### src/rtl/demux_defs.sv
// Shared definitions for the serial-to-lane demultiplexer: default lane count,
// select width and the two-state assembly FSM encoding.
package demux_defs;

    localparam int LANES_DEFAULT = 7;
    localparam int SEL_W         = 3;

    typedef enum logic {
        COLLECT = 1'b0,
        HOLD    = 1'b1
    } state_e;

endpackage

### src/rtl/lane_decoder.sv
// Turns a lane select plus enable into a one-hot write strobe across WIDTH lanes.
// Selects at or beyond WIDTH produce no strobe at all.
module lane_decoder
    import demux_defs::*;
#(
    parameter int WIDTH = LANES_DEFAULT
) (
    input  logic [SEL_W-1:0] sel_i,
    input  logic             en_i,
    output logic [WIDTH-1:0] strobe_o
);

    always_comb begin
        // NOTE: default first so every path assigns strobe_o and no latch is inferred.
        strobe_o = '0;
        for (int i = 0; i < WIDTH; i++) begin
            if (en_i && (sel_i == SEL_W'(i))) begin
                strobe_o[i] = 1'b1;
            end
        end
    end

endmodule

### src/rtl/serial_demux7.sv
// Steers a one-bit serial stream onto WIDTH lanes, by internal pointer or by
// explicit lane select, and publishes each completed word over valid/ready.
module serial_demux7
    import demux_defs::*;
#(
    parameter int WIDTH = LANES_DEFAULT
) (
    input  logic             Clock,
    input  logic             Resetn,
    input  logic             SerialIn,
    input  logic             InValid,
    output logic             InReady,
    input  logic             Addressed,
    input  logic [SEL_W-1:0] MuxSelect,
    output logic [WIDTH-1:0] Out,
    output logic             OutValid,
    input  logic             OutReady,
    output logic [WIDTH-1:0] Filled
);

    state_e             state_q;
    logic [WIDTH-1:0]   asm_q,  asm_d;
    logic [WIDTH-1:0]   mask_q, mask_d;
    logic [SEL_W-1:0]   ptr_q,  ptr_d;
    logic [WIDTH-1:0]   out_q;
    logic               out_valid_q;

    logic               accept;
    logic               drain;
    logic               complete;
    logic [SEL_W-1:0]   lane_sel;
    logic [WIDTH-1:0]   strobe;

    assign accept   = InValid && (state_q == COLLECT);
    assign drain    = out_valid_q && OutReady;
    assign lane_sel = Addressed ? MuxSelect : ptr_q;

    lane_decoder #(
        .WIDTH (WIDTH)
    ) u_lane_decoder (
        .sel_i    (lane_sel),
        .en_i     (accept),
        .strobe_o (strobe)
    );

    // An out-of-range addressed select yields a zero strobe, so the bit vanishes.
    always_comb begin
        asm_d  = (asm_q & ~strobe) | (strobe & {WIDTH{SerialIn}});
        mask_d = mask_q | strobe;
        ptr_d  = ptr_q;
        if (accept && !Addressed) begin
            ptr_d = (ptr_q == SEL_W'(WIDTH - 1)) ? '0 : ptr_q + 1'b1;
        end
    end

    assign complete = accept && (&mask_d);

    always_ff @(posedge Clock) begin
        // NOTE: reset is sampled on the clock edge, so it lives inside this block
        // and overrides every other input, including a word held for the consumer.
        if (!Resetn) begin
            state_q     <= COLLECT;
            asm_q       <= '0;
            mask_q      <= '0;
            ptr_q       <= '0;
            out_q       <= '0;
            out_valid_q <= 1'b0;
        end else begin
            unique case (state_q)
                COLLECT: begin
                    if (drain) begin
                        out_valid_q <= 1'b0;
                    end
                    if (complete) begin
                        if (!out_valid_q || drain) begin
                            out_q       <= asm_d;
                            out_valid_q <= 1'b1;
                            asm_q       <= '0;
                            mask_q      <= '0;
                            ptr_q       <= '0;
                        end else begin
                            // Consumer still owns the previous word: park the new one.
                            state_q <= HOLD;
                            asm_q   <= asm_d;
                            mask_q  <= mask_d;
                            ptr_q   <= ptr_d;
                        end
                    end else if (accept) begin
                        asm_q  <= asm_d;
                        mask_q <= mask_d;
                        ptr_q  <= ptr_d;
                    end
                end
                HOLD: begin
                    if (drain) begin
                        out_q       <= asm_q;
                        out_valid_q <= 1'b1;
                        asm_q       <= '0;
                        mask_q      <= '0;
                        ptr_q       <= '0;
                        state_q     <= COLLECT;
                    end
                end
                default: begin
                    state_q <= COLLECT;
                end
            endcase
        end
    end

    assign InReady  = (state_q == COLLECT);
    assign Out      = out_q;
    assign OutValid = out_valid_q;
    assign Filled   = mask_q;

endmodule

### config.mk
export PLATFORM = ihp-sg13g2
export DESIGN_NAME = serial_demux7
export DESIGN_NICKNAME = d
export VERILOG_FILES = /design/src/rtl/demux_defs.sv /design/src/rtl/lane_decoder.sv /design/src/rtl/serial_demux7.sv
export SDC_FILE = /design/constraint.sdc
export NUM_CORES = 1
export LEC_CHECK = 0
export ABC_AREA = 1
export BUFFER_PORTS_ARGS = -buffer_cell sg13g2_buf_2
export CAP_MARGIN = 30
export CORE_MARGIN = 35
export CORE_UTILIZATION = 55
export DETAILED_ROUTE_END_ITERATION = 8
export PLACE_DENSITY = 0.79
export RECOVER_POWER = 25
export SETUP_SLACK_MARGIN = 0.02
export SKIP_LAST_GASP = 1
export SLEW_MARGIN = 20
export SYNTH_ARGS = -nofsm -noshare
export SYNTH_HDL_FRONTEND = slang
export SYNTH_SLANG_ARGS = --single-unit
### constraint.sdc
create_clock -name Clock -period 2.75 [get_ports Clock]
set_input_delay 0.1375 -clock Clock [delete_from_list [all_inputs] [get_ports Clock]]
set_output_delay 0.1375 -clock Clock [all_outputs]
set_load 0.05 [all_outputs]
Word-level counts from Yosys, hierarchy flattened

Cells that the tools add are included.

Word-level logic and storage cells: 79
Memory bits (writable): 0
Latch bits: 0
Memories kept: 0
Flip-flop bits (word level): 26
Memory bits (read-only): 0
Bits of input ports: 9
Output and inout port bits: 16

Divide/modulo/power cells: 0
$lt $le $gt $ge: 0
Shifts and indexed selects: 0
Bitwise gates (word level): 6
Multipliers: 0
Reduce and logical (&&, ||, !) cells: 18
$add $sub $neg: 1
Muxes and demuxes: 37
Equal/unequal tests: 11

Operators with widths:

| operator                                                                 | count |
|---|---|
| 7-bit two-way mux                                                        | 10 |
| 7-bit one-hot mux with 2 select lines                                    | 3 |
| 3-bit two-way mux                                                        | 7 |
| 7-bit bitwise AND                                                        | 2 |
| 1-bit two-way mux                                                        | 14 |
| 7-bit bitwise OR                                                         | 2 |
| 3-bit equality test (second input constant)                              | 4 |
| 1-bit logical AND                                                        | 11 |
| 7-bit inverter                                                           | 1 |
| 7-bit AND reduction                                                      | 1 |
| 3-bit by 2-bit equality test with 1-bit output (second input constant)   | 2 |
| 2-bit by 1-bit inequality test with 1-bit output (second input constant) | 3 |
| 3-bit one-hot mux with 2 select lines                                    | 1 |
| 1-bit one-hot mux with 2 select lines                                    | 2 |
| 3-bit by 1-bit adder with 3-bit output (second input constant)           | 1 |
| 3-bit by 1-bit equality test with 1-bit output (second input constant)   | 1 |
| 3-bit logical NOT                                                        | 1 |
| 3-bit by 1-bit inequality test with 1-bit output (second input constant) | 1 |
| 3-bit AND reduction                                                      | 1 |
| 1-bit logical NOT                                                        | 2 |
| 2-bit AND reduction                                                      | 1 |
| 1-bit logical OR                                                         | 1 |
| 1-bit inverter                                                           | 1 |

Longest topological paths before layout

Gate-level depths: netlist of the first run.

Depth after elaboration: 10
Gate-level depth with buffers: 14
Gate-level depth less buffers: 13

By module

Synthesis of the first run repeated with hierarchy kept, for this count alone.

Cell total of the unflattened synthesis: 187
Area, all modules: 2678.1 um2

By module, submodules not included:

| module        | sequential area each (um2) | times used | cells an instance | area each (um2) |
|---|---|---|---|---|
| serial_demux7 | 1273.7                     | 1          | 171               | 2540.2 |
| lane_decoder  | 0.0                        | 1          | 16                | 137.9 |

Worst setup path after synthesis of the first run

Ideal clock, no wire load.

Path type: register -> register
From: register state_q
To: register out_q[0] (netlist: Out[0])
Path slack: 1410 ps
Stages on the path, launching flop included: 14
Required time: 2631 ps
Setup time: 119 ps
Period minus slack after synthesis: 1340 ps
Arrival time: 1221 ps
Cells stage by stage: dfrbpq_1 > inv_8 > nand2_2 > nor2_2 > nand2_1 > nand2_1 > nand3_1 > nor2b_2 > nand2_2 > nand2_2 > nand3_1 > buf_4 > nand2b_2 > nor2b_2

Longest elaborated chain between the ends: 10
Elaborated cells between the ends (all ways): 30
Classes of those cells: 3 x eq/ne; 10 x mux; 6 x bitwise; 11 x reduce/logical

RTL lines:

| item                                  | RTL line             | text |
|---|---|---|
| from (decl)                           | serial_demux7.sv:21  | `state_e state_q;` |
| from (signal assigned)                | serial_demux7.sv:62  | `state_q <= COLLECT;` |
| from (signal assigned)                | serial_demux7.sv:83  | `state_q <= HOLD;` |
| from (signal assigned)                | serial_demux7.sv:101 | `state_q <= COLLECT;` |
| 1-bit inverter (*)                    | -                    |  |
| named net InReady                     | serial_demux7.sv:12  | `output logic InReady,` |
| 1-bit logical AND                     | serial_demux7.sv:34  | `assign accept = InValid && (state_q == COLLECT);` |
| 1-bit logical AND                     | lane_decoder.sv:17   | `if (en_i && (sel_i == SEL_W'(i))) begin` |
| 1-bit two-way mux                     | lane_decoder.sv:17   |  |
| 7-bit inverter                        | serial_demux7.sv:48  | `asm_d = (asm_q & ~strobe) \| (strobe & {WIDTH{SerialIn}});` |
| 7-bit bitwise AND                     | serial_demux7.sv:48  |  |
| 7-bit bitwise OR                      | serial_demux7.sv:48  |  |
| 7-bit two-way mux                     | serial_demux7.sv:75  | `if (!out_valid_q \|\| drain) begin` |
| 7-bit two-way mux                     | serial_demux7.sv:74  | `if (complete) begin` |
| 7-bit one-hot mux with 2 select lines | serial_demux7.sv:69  | `unique case (state_q)` |
| to (signal assigned)                  | serial_demux7.sv:76  | `out_q <= asm_d;` |
| to (signal assigned)                  | serial_demux7.sv:96  | `out_q <= asm_q;` |
| to (decl)                             | serial_demux7.sv:25  | `logic [WIDTH-1:0] out_q;` |

Mark *: on every way through the listed nets, which the timed path passes. The rest lies on a longest branch. The select of a mux whose other input is x is not followed.
A chain may end at the register's enable or synchronous reset.

Worst setup path after layout of the first run

From: register state_q
To: register out_q[0] (netlist: Out[0])

Longest elaborated chain between the ends: 10
Elaborated cells between the ends (all ways): 30
Classes of those cells: 3 x eq/ne; 10 x mux; 6 x bitwise; 11 x reduce/logical

RTL lines:

| item                                  | RTL line |
|---|---|
| 1-bit inverter                        | - |
| 1-bit logical AND                     | serial_demux7.sv:34 |
| 1-bit logical AND                     | lane_decoder.sv:17 |
| 1-bit two-way mux                     | lane_decoder.sv:17 |
| 7-bit inverter                        | serial_demux7.sv:48 |
| 7-bit bitwise AND                     | serial_demux7.sv:48 |
| 7-bit bitwise OR                      | serial_demux7.sv:48 |
| 7-bit two-way mux                     | serial_demux7.sv:75 |
| 7-bit two-way mux                     | serial_demux7.sv:74 |
| 7-bit one-hot mux with 2 select lines | serial_demux7.sv:69 |

Parallel ways exist; a longest one is shown, timed or not. The select of a mux whose other input is x is not followed.

==> flow_metrics.env, run 1 <==
export IMPL_arrival_ps=1780
export IMPL_antenna_found_initial=0
export IMPL_switching_share=0.176
export IMPL_grt_pass1_vias=1460
export IMPL_slew_viol_final=0
export IMPL_intPower_uw=611
export IMPL_setup_violations=0
export IMPL_rows=18
export IMPL_dp_cells=254
export IMPL_max_slew_margin=0.843
export IMPL_cp_max_fo=7
export IMPL_post_dp_cell_area_um2=3300
export IMPL_worstPathRequired_ps=2820
export IMPL_cts_tree="done"
export IMPL_tightest_slew_ps=394
export IMPL_reg2reg_to="Out[0]"
export IMPL_postSynthAreaPerCell_um2=14.3
export IMPL_routed_wl_mm=5.45
export IMPL_cts_buffers=5
export IMPL_via_per_inst=5.49
export IMPL_ys_types=23
export IMPL_synthesis_area_um2=2910
export IMPL_synth_commonest_cells="nand2_1, a21oi_1, dfrbpq_1"
export IMPL_drive_gt1_frac=0.199
export IMPL_synth_flop_cell="dfrbpq_1"
export IMPL_start_kind="flop"
export IMPL_final_cell_area_um2=3360
export IMPL_max_freq_mhz=586
export IMPL_critPathKind="reg -> reg"
export IMPL_cts_num_sinks=26
export IMPL_synthCells=204
export IMPL_p_leak_nw=112
export IMPL_rsz0062_at_grt="false"
export IMPL_core_region_area_um2=4930
export IMPL_nNetsFinal=270
export IMPL_nFillCells=260
export IMPL_post_cts_setup_buffers=0
export IMPL_antenna_cells=0
export IMPL_dp_hpwl_mm=4.53
export IMPL_insertion_delay_ps=200
export IMPL_synthToLayoutAreaGrowth_pct=15.7
export IMPL_synth_top_area_share=0.438
export IMPL_yosysMostFrequentCell="nand2_1"
export IMPL_power_frac_seq=0.706
export IMPL_multi_input_area_um2=1460
export IMPL_hold_end="Filled[1]"
export IMPL_grt_ovfl_total=0
export IMPL_synth_area_leaders="dfrbpq_1, nand2_1, a21oi_1"
export IMPL_dr_pass1_iters=4
export IMPL_pwr_density_cell_nw_per_um2=221
export IMPL_cts_max_level=2
export IMPL_min_path_type="in -> reg"
export IMPL_grt_use_total=0.0370
export IMPL_path_clk_slew_ps=50
export IMPL_ir_drop_uv=2010
export IMPL_grt_pass1_wl_mm=8.54
export IMPL_finish_utilization=0.682
export IMPL_ant_nets=0
export IMPL_drv_fanout=0
export IMPL_post_route_drc_count=0
export IMPL_r2r_slack_ps=1040
export IMPL_hold_viol=0
export IMPL_ctsHoldBuffers=0
export IMPL_port_buffers=24
export IMPL_end_kind="flop"
export IMPL_wl_per_cell_um=20.9
export IMPL_die_w_um=143
export IMPL_clock_root_buffer="buf_4"
export IMPL_yosysTopAreaCell="dfrbpq_1"
export IMPL_instances_no_fill=261
export IMPL_grt_max_degree=9
export IMPL_drv_cap=0
export IMPL_combPwrFrac=0.093
export IMPL_synth_seq_cells=26
export IMPL_cts_buffer_depth=2
export IMPL_seqCellArea_um2=1270
export IMPL_gp_congestion=0.496
export IMPL_start_util=0.590
export IMPL_ff2ff_path_depth=11
export IMPL_setup_tns_ps=0
export IMPL_yosys_warnings=1
export IMPL_hold_path_cell_count=3
export IMPL_min_from="Resetn"
export IMPL_ctsResizeCount=0
export IMPL_power_switching_uw=131
export IMPL_r2r_start="state_q"
export IMPL_die_area_um2=20400
export IMPL_yosysSeqAreaShare=0.438
export IMPL_total_power_uw=742
export IMPL_drt_iter0_drc=70
export IMPL_fin_crit_sh=0.621
export IMPL_tap_cells=0
export IMPL_die_h_um=143
export IMPL_vias=1433
export IMPL_io_pins=25
export IMPL_min_period_ps=1710
export IMPL_pwr_share_clk=0.201
export IMPL_skew_ps=6.39
export IMPL_status="completed"
through the flow:
stage          worst slack [ps]  hold slack, ps
4_1_cts                    1030             124
5_1_grt                     902             124
3_3_place_gp               1110             300
6_report                   1040             138
2_1_floorplan              1410             225
3_5_place_dp               1060             308
kinds of logic after synthesis:
logic type / count (synthesis) / synth area share
compound gates: 39 / 0.123
buf+inv: 22 / 0.0593
flops: 26 / 0.438
other cells: 1 / 0.00250
simple gates: 116 / 0.377
flip-flops by register name, summed over array words and instances (netlist names):
| register | count |
|---|---|
| Filled | 7 |
| Out | 7 |
| asm_q | 7 |
| ptr_q | 3 |
| OutValid | 1 |
| state_q | 1 |
per-layer routing:
layer   up-vias  GRT usage  wire length, um
Metal1      774          -                -
Metal2      631     0.0904             2900
Metal3       28     0.0607             2430
Metal4        0          0              120
Metal5        -          0                0
power groups by stage:
| stage | Clock (mW) | Combinational [mW] | Sequential, mW |
|---|---|---|---|
| floorplan | 0 | 0.0396 | 0.540 |
| global placement | 0 | 0.0688 | 0.531 |
| detailed placement | 0 | 0.0690 | 0.531 |
| CTS | 0.156 | 0.0693 | 0.524 |
| global route | 0.171 | 0.0762 | 0.524 |
| finish | 0.149 | 0.0691 | 0.524 |
worst max-delay path, cell delays in order (launching register included):
cell      delay, ps
dfrbpq_1        230
inv_8            50
nand2_2         120
nor2_2          140
nand3_1         180
nand2b_2         70
nor2b_2         130
nand2_2          70
nand2_2          60
nand3_1         340
nand2b_2         80
nor2b_2         120
area by class of cell:
cell class              instances  share of cell area
multi-input cells             155               0.433
inverters                      15              0.0313
clock inverters                 2             0.00324
flip-flops and latches         26               0.379
tie cells                      26              0.0561
clock buffers                   5              0.0216
repair buffers                 32              0.0766
cell usage in the layout (no fill, tap or decap):
cell type,synthesis,layout
a21o_1,1,1
a21oi_1,29,29
and2_1,1,1
buf_1,4,18
buf_2,1,14
buf_4,2,5
dfrbpq_1,26,26
inv_1,12,14
inv_4,2,2
inv_8,1,1
nand2_1,41,41
nand2_2,8,8
nand2b_1,3,3
nand2b_2,10,10
nand3_1,12,12
nand3b_1,7,7
nand4_1,7,7
nor2_1,14,14
nor2_2,3,3
nor2b_1,1,1
nor2b_2,9,9
o21ai_1,9,9
tiehi,1,26
worst max path at each step:
stage,from,endpoint,slack (ps),cells after the start
3_5_place_dp,state_q,Out[0],1060,11
4_1_cts,state_q,Out[0],1030,11
3_3_place_gp,state_q,Out[4],1110,12
2_1_floorplan,state_q,Out[0],1410,13
6_report,state_q,Out[0],1040,11
5_1_grt,state_q,Out[0],900,11
No activity file was read; power rests on OpenSTA's default activity.
==> run 2: changes to the inputs <==
- CORE_UTILIZATION: 55 -> 52
- clock period: 2.75 -> 1.5 ns (I/O delays scaled with it)
==> flow_metrics.env, run 2 (synthesis results as in run 1) <==
export IMPL_vias=1536
export IMPL_setup_tns_ps=0
export IMPL_io_pins=25
export IMPL_cp_max_fo=7
export IMPL_grt_pass1_vias=1528
export IMPL_final_cell_mix="nand2_1, buf_1, a21oi_1, tiehi, dfrbpq_1"
export IMPL_setup_violations=0
export IMPL_gp_congestion=0.495
export IMPL_insertion_delay_ps=200
export IMPL_max_slew_margin=0.896
export IMPL_skew_ps=4.99
export IMPL_rows=19
export IMPL_drt_iter0_drc=59
export IMPL_cts_max_level=2
export IMPL_tap_cells=0
export IMPL_drv_fanout=0
export IMPL_core_region_area_um2=5340
export IMPL_drv_cap=0
export IMPL_rsz0062_at_grt="true"
export IMPL_min_path_type="in -> reg"
export IMPL_clock_root_buffer="buf_4"
export IMPL_total_power_mw=1.38
export IMPL_cts_tree="done"
export IMPL_start_kind="flop"
export IMPL_ir_drop_uv=4260
export IMPL_die_area_um2=21000
export IMPL_grt_pass1_wl_mm=9.28
export IMPL_nNetsFinal=289
export IMPL_routed_wl_mm=5.94
export IMPL_path_clk_slew_ps=50
export IMPL_fin_crit_sh=0.960
export IMPL_nFillCells=294
export IMPL_synthToLayoutAreaGrowth_pct=22.5
export IMPL_via_per_inst=5.49
export IMPL_final_cell_area_um2=3560
export IMPL_drive_gt1_frac=0.239
export IMPL_max_freq_mhz=694
export IMPL_antenna_found_initial=0
export IMPL_p_leak_nw=124
export IMPL_start_util=0.544
export IMPL_post_dp_cell_area_um2=3340
export IMPL_cts_num_sinks=26
export IMPL_die_h_um=145
export IMPL_r2r_slack_ps=60
export IMPL_port_buffers=24
export IMPL_cts_buffers=5
export IMPL_dp_hpwl_mm=4.74
export IMPL_die_w_um=145
export IMPL_wl_per_cell_um=21.2
export IMPL_cts_buffer_depth=2
export IMPL_ctsHoldBuffers=0
export IMPL_status="completed"
export IMPL_min_period_ps=1440
export IMPL_pwr_density_cell_nw_per_um2=388
export IMPL_ant_nets=0
export IMPL_arrival_ps=1510
export IMPL_hold_viol=0
export IMPL_finish_utilization=0.667
export IMPL_antenna_cells=0
export IMPL_grt_max_degree=9
export IMPL_hold_ws_ps=80.0
export IMPL_dr_pass1_iters=4
export IMPL_tightest_slew_ps=262
export IMPL_end_kind="flop"
export IMPL_post_route_drc_count=0
export IMPL_worstPathRequired_ps=1570
export IMPL_grt_ovfl_total=0
export IMPL_layout_commonest_cell="nand2_1"
export IMPL_critPathKind="reg -> reg"
export IMPL_grt_use_total=0.0379
export IMPL_slew_viol_final=0
[run 2: cell types whose count changed in the layout (fill, tap and decap cells not counted), sizes merged]
| cell | before | now |
|---|---|---|
| buf | 37 | 56 |
[run 2: routing by layer]
layer,GRT usage,wire length (um)
Metal5,0,0
Metal4,0,159
Metal3,0.0600,2610
Metal2,0.0950,3170
[run 2: repair_timing]
item / 4_1_cts / 5_1_grt
pin swaps: 1 / 8
endpoints found under the setup margin: 7 / 25
gates resized for setup: 1 / 14
cloned: 0 / 0
setup buffers: 1 / 13
[run 2: final cells by class]
cell class | instances | area, um2 | area share
multi-input combinational | 155 | 1490 | 0.418
clock inverter | 2 | 10.9 | 0.00306
clock buffer | 5 | 72.6 | 0.0204
inverter | 15 | 105 | 0.0295
sequential | 26 | 1280 | 0.360
tie | 26 | 189 | 0.0530
timing repair buffer | 51 | 415 | 0.117
[run 2: report_power, final]
part           switching, mW  internal [mW]
sequential           0.00804          0.954
clock                  0.153          0.127
combinational         0.0925         0.0452
[run 2: metrics by stage]
stage	instances	worst slack, ps
finish	280	59.4
global route	280	-11.8
CTS	267	20.9
detailed placement	259	1.80
global placement	259	79.9
floorplan	229	160
[run 2: critical path, cell delays in order, from the launching register on]
cell and delay, ps:
dfrbpq_2 220, inv_8 30, nand2_2 100, nor2_2 130, buf_1 100, a21oi_2 60, nor2_1 70, nor2b_2 130
nand2_2 70, nand2_2 50, nand3_1 110, buf_8 120, nand2b_2 30, nor2b_2 90
[run 2: worst paths after layout]
kind         depth (start not counted)      from   endpoint
max reg2reg                         13   state_q     Out[2]
min reg2reg                          2  asm_q[3]   asm_q[3]
min                                  3    Resetn  Filled[6]
max                                 13   state_q     Out[2]
==> run 3: changes to the inputs <==
==> constraint.sdc (replaced) <==
create_clock -name Clock -period 1.5 [get_ports Clock]
set_input_delay 0.15 -clock Clock [delete_from_list [all_inputs] [get_ports Clock]]
set_output_delay 0.15 -clock Clock [all_outputs]
set_load 0.05 [all_outputs]
==> flow_metrics.env, run 3 (synthesis results as in run 1) <==
export IMPL_finish_utilization=0.661
export IMPL_routed_wl_metal3_mm=2.55
export IMPL_synthToLayoutAreaGrowth_pct=21.5
export IMPL_cts_buffers=5
export IMPL_worstPathRequired_ps=1570
export IMPL_total_power_mw=1.37
export IMPL_start_kind="flop"
export IMPL_pre_cts_slack_ps=-29.2
export IMPL_die_area_um2=21000
export IMPL_start_util=0.544
export IMPL_die_h_um=145
export IMPL_max_slew_margin=0.894
export IMPL_slew_viol_final=0
export IMPL_ant_nets=0
export IMPL_grt_max_degree=9
export IMPL_min_period_ps=1450
export IMPL_path_clk_slew_ps=50
export IMPL_min_path_type="in -> reg"
export IMPL_core_region_area_um2=5340
export IMPL_fin_crit_sh=0.968
export IMPL_post_dp_cell_area_um2=3330
export IMPL_routed_wl_mm=6.05
export IMPL_critPathKind="reg -> reg"
export IMPL_setup_violations=0
export IMPL_status="completed"
export IMPL_ff2ff_path_depth=14
export IMPL_post_route_drc_count=0
export IMPL_final_cell_area_um2=3530
export IMPL_grt_pass1_vias=1464
export IMPL_ir_drop_uv=5710
export IMPL_vias=1523
export IMPL_arrival_ps=1520
export IMPL_grt_use_total=0.0379
export IMPL_port_buffers=24
export IMPL_via_per_inst=5.52
export IMPL_antenna_cells=0
export IMPL_cts_max_level=2
export IMPL_rsz0062_at_grt="true"
export IMPL_tightest_slew_ps=266
export IMPL_nFillCells=283
export IMPL_metal4WireLength_um=149
export IMPL_clock_root_buffer="buf_4"
export IMPL_die_w_um=145
export IMPL_max_freq_mhz=689
export IMPL_p_leak_nw=130
export IMPL_wl_metal2_mm=3.35
export IMPL_instances_no_fill=276
export IMPL_dp_cells=258
export IMPL_drt_iter0_drc=71
export IMPL_setup_ws_ps=48.1
export IMPL_nNetsFinal=285
export IMPL_cp_max_fo=7
export IMPL_tap_cells=0
export IMPL_wl_per_cell_um=21.9
export IMPL_antenna_found_initial=0
export IMPL_insertion_delay_ps=190
export IMPL_drv_cap=0
export IMPL_drv_fanout=0
export IMPL_drive_gt1_frac=0.254
export IMPL_layout_commonest_cell="nand2_1"
export IMPL_hold_ws_ps=155
export IMPL_cts_num_sinks=26
export IMPL_rows=19
export IMPL_grt_pass1_wl_mm=9.18
export IMPL_cts_tree="done"
export IMPL_hold_viol=0
export IMPL_setup_tns_ps=0
export IMPL_io_pins=25
export IMPL_skew_ps=3.42
export IMPL_ctsHoldBuffers=0
export IMPL_hold_path_cell_count=3
export IMPL_pwr_density_cell_nw_per_um2=389
export IMPL_gp_congestion=0.491
export IMPL_final_cell_mix="nand2_1, a21oi_1, buf_1, tiehi, dfrbpq_1"
export IMPL_grt_ovfl_total=0
export IMPL_end_kind="flop"
export IMPL_cts_buffer_depth=2
export IMPL_dr_pass1_iters=4
export IMPL_dp_hpwl_mm=4.82
run 3: critical path, stage by stage, from the launching register on:
cell and delay [ps]:
dfrbpq_2 220, inv_8 30, nand2_2 90, buf_2 110, a21oi_2 90, nand2_2 90
nand2b_2 50, nand3_1 80, nor2b_2 90, nand2_2 70, nand2_2 60, nand3_1 110
buf_8 120, nand2b_2 30, nor2b_2 100
run 3: power by group:
group / total (mW) / internal (mW) / switching [mW]
logic: 0.138 / 0.0449 / 0.0930
clock network: 0.274 / 0.127 / 0.147
registers: 0.962 / 0.954 / 0.00785
total: 1.37 / 1.13 / 0.248
run 3: layout make-up:
type	count	area [um2]	area share
clock buffer	5	72.6	0.0205
clock inverter	2	10.9	0.00308
inverter	15	109	0.0308
multi-input combinational	155	1480	0.419
sequential	26	1280	0.362
tie	26	189	0.0534
timing repair buffer	47	392	0.111
run 3: layer usage:
| layer | vias to the layer above | GRT usage | share of wire |
|---|---|---|---|
| Metal1 | 807 | - | - |
| Metal3 | 37 | 0.0587 | 0.42 |
| Metal5 | - | 0 | 0 |
| Metal2 | 679 | 0.0967 | 0.55 |
| Metal4 | 0 | 0 | 0.025 |
run 3: worst paths after layout:
kind             from         to  slack [ps]
min reg2reg  asm_q[5]   asm_q[5]         310
max           state_q     Out[5]          50
max reg2reg   state_q     Out[5]          50
min            Resetn  Filled[0]         150
run 3: what timing repair did:
action / 4_1_cts / 5_1_grt
setup endpoints to repair: 7 / 23
gates resized for setup: 2 / 14
setup buffers: 1 / 10
pin swaps: 2 / 5
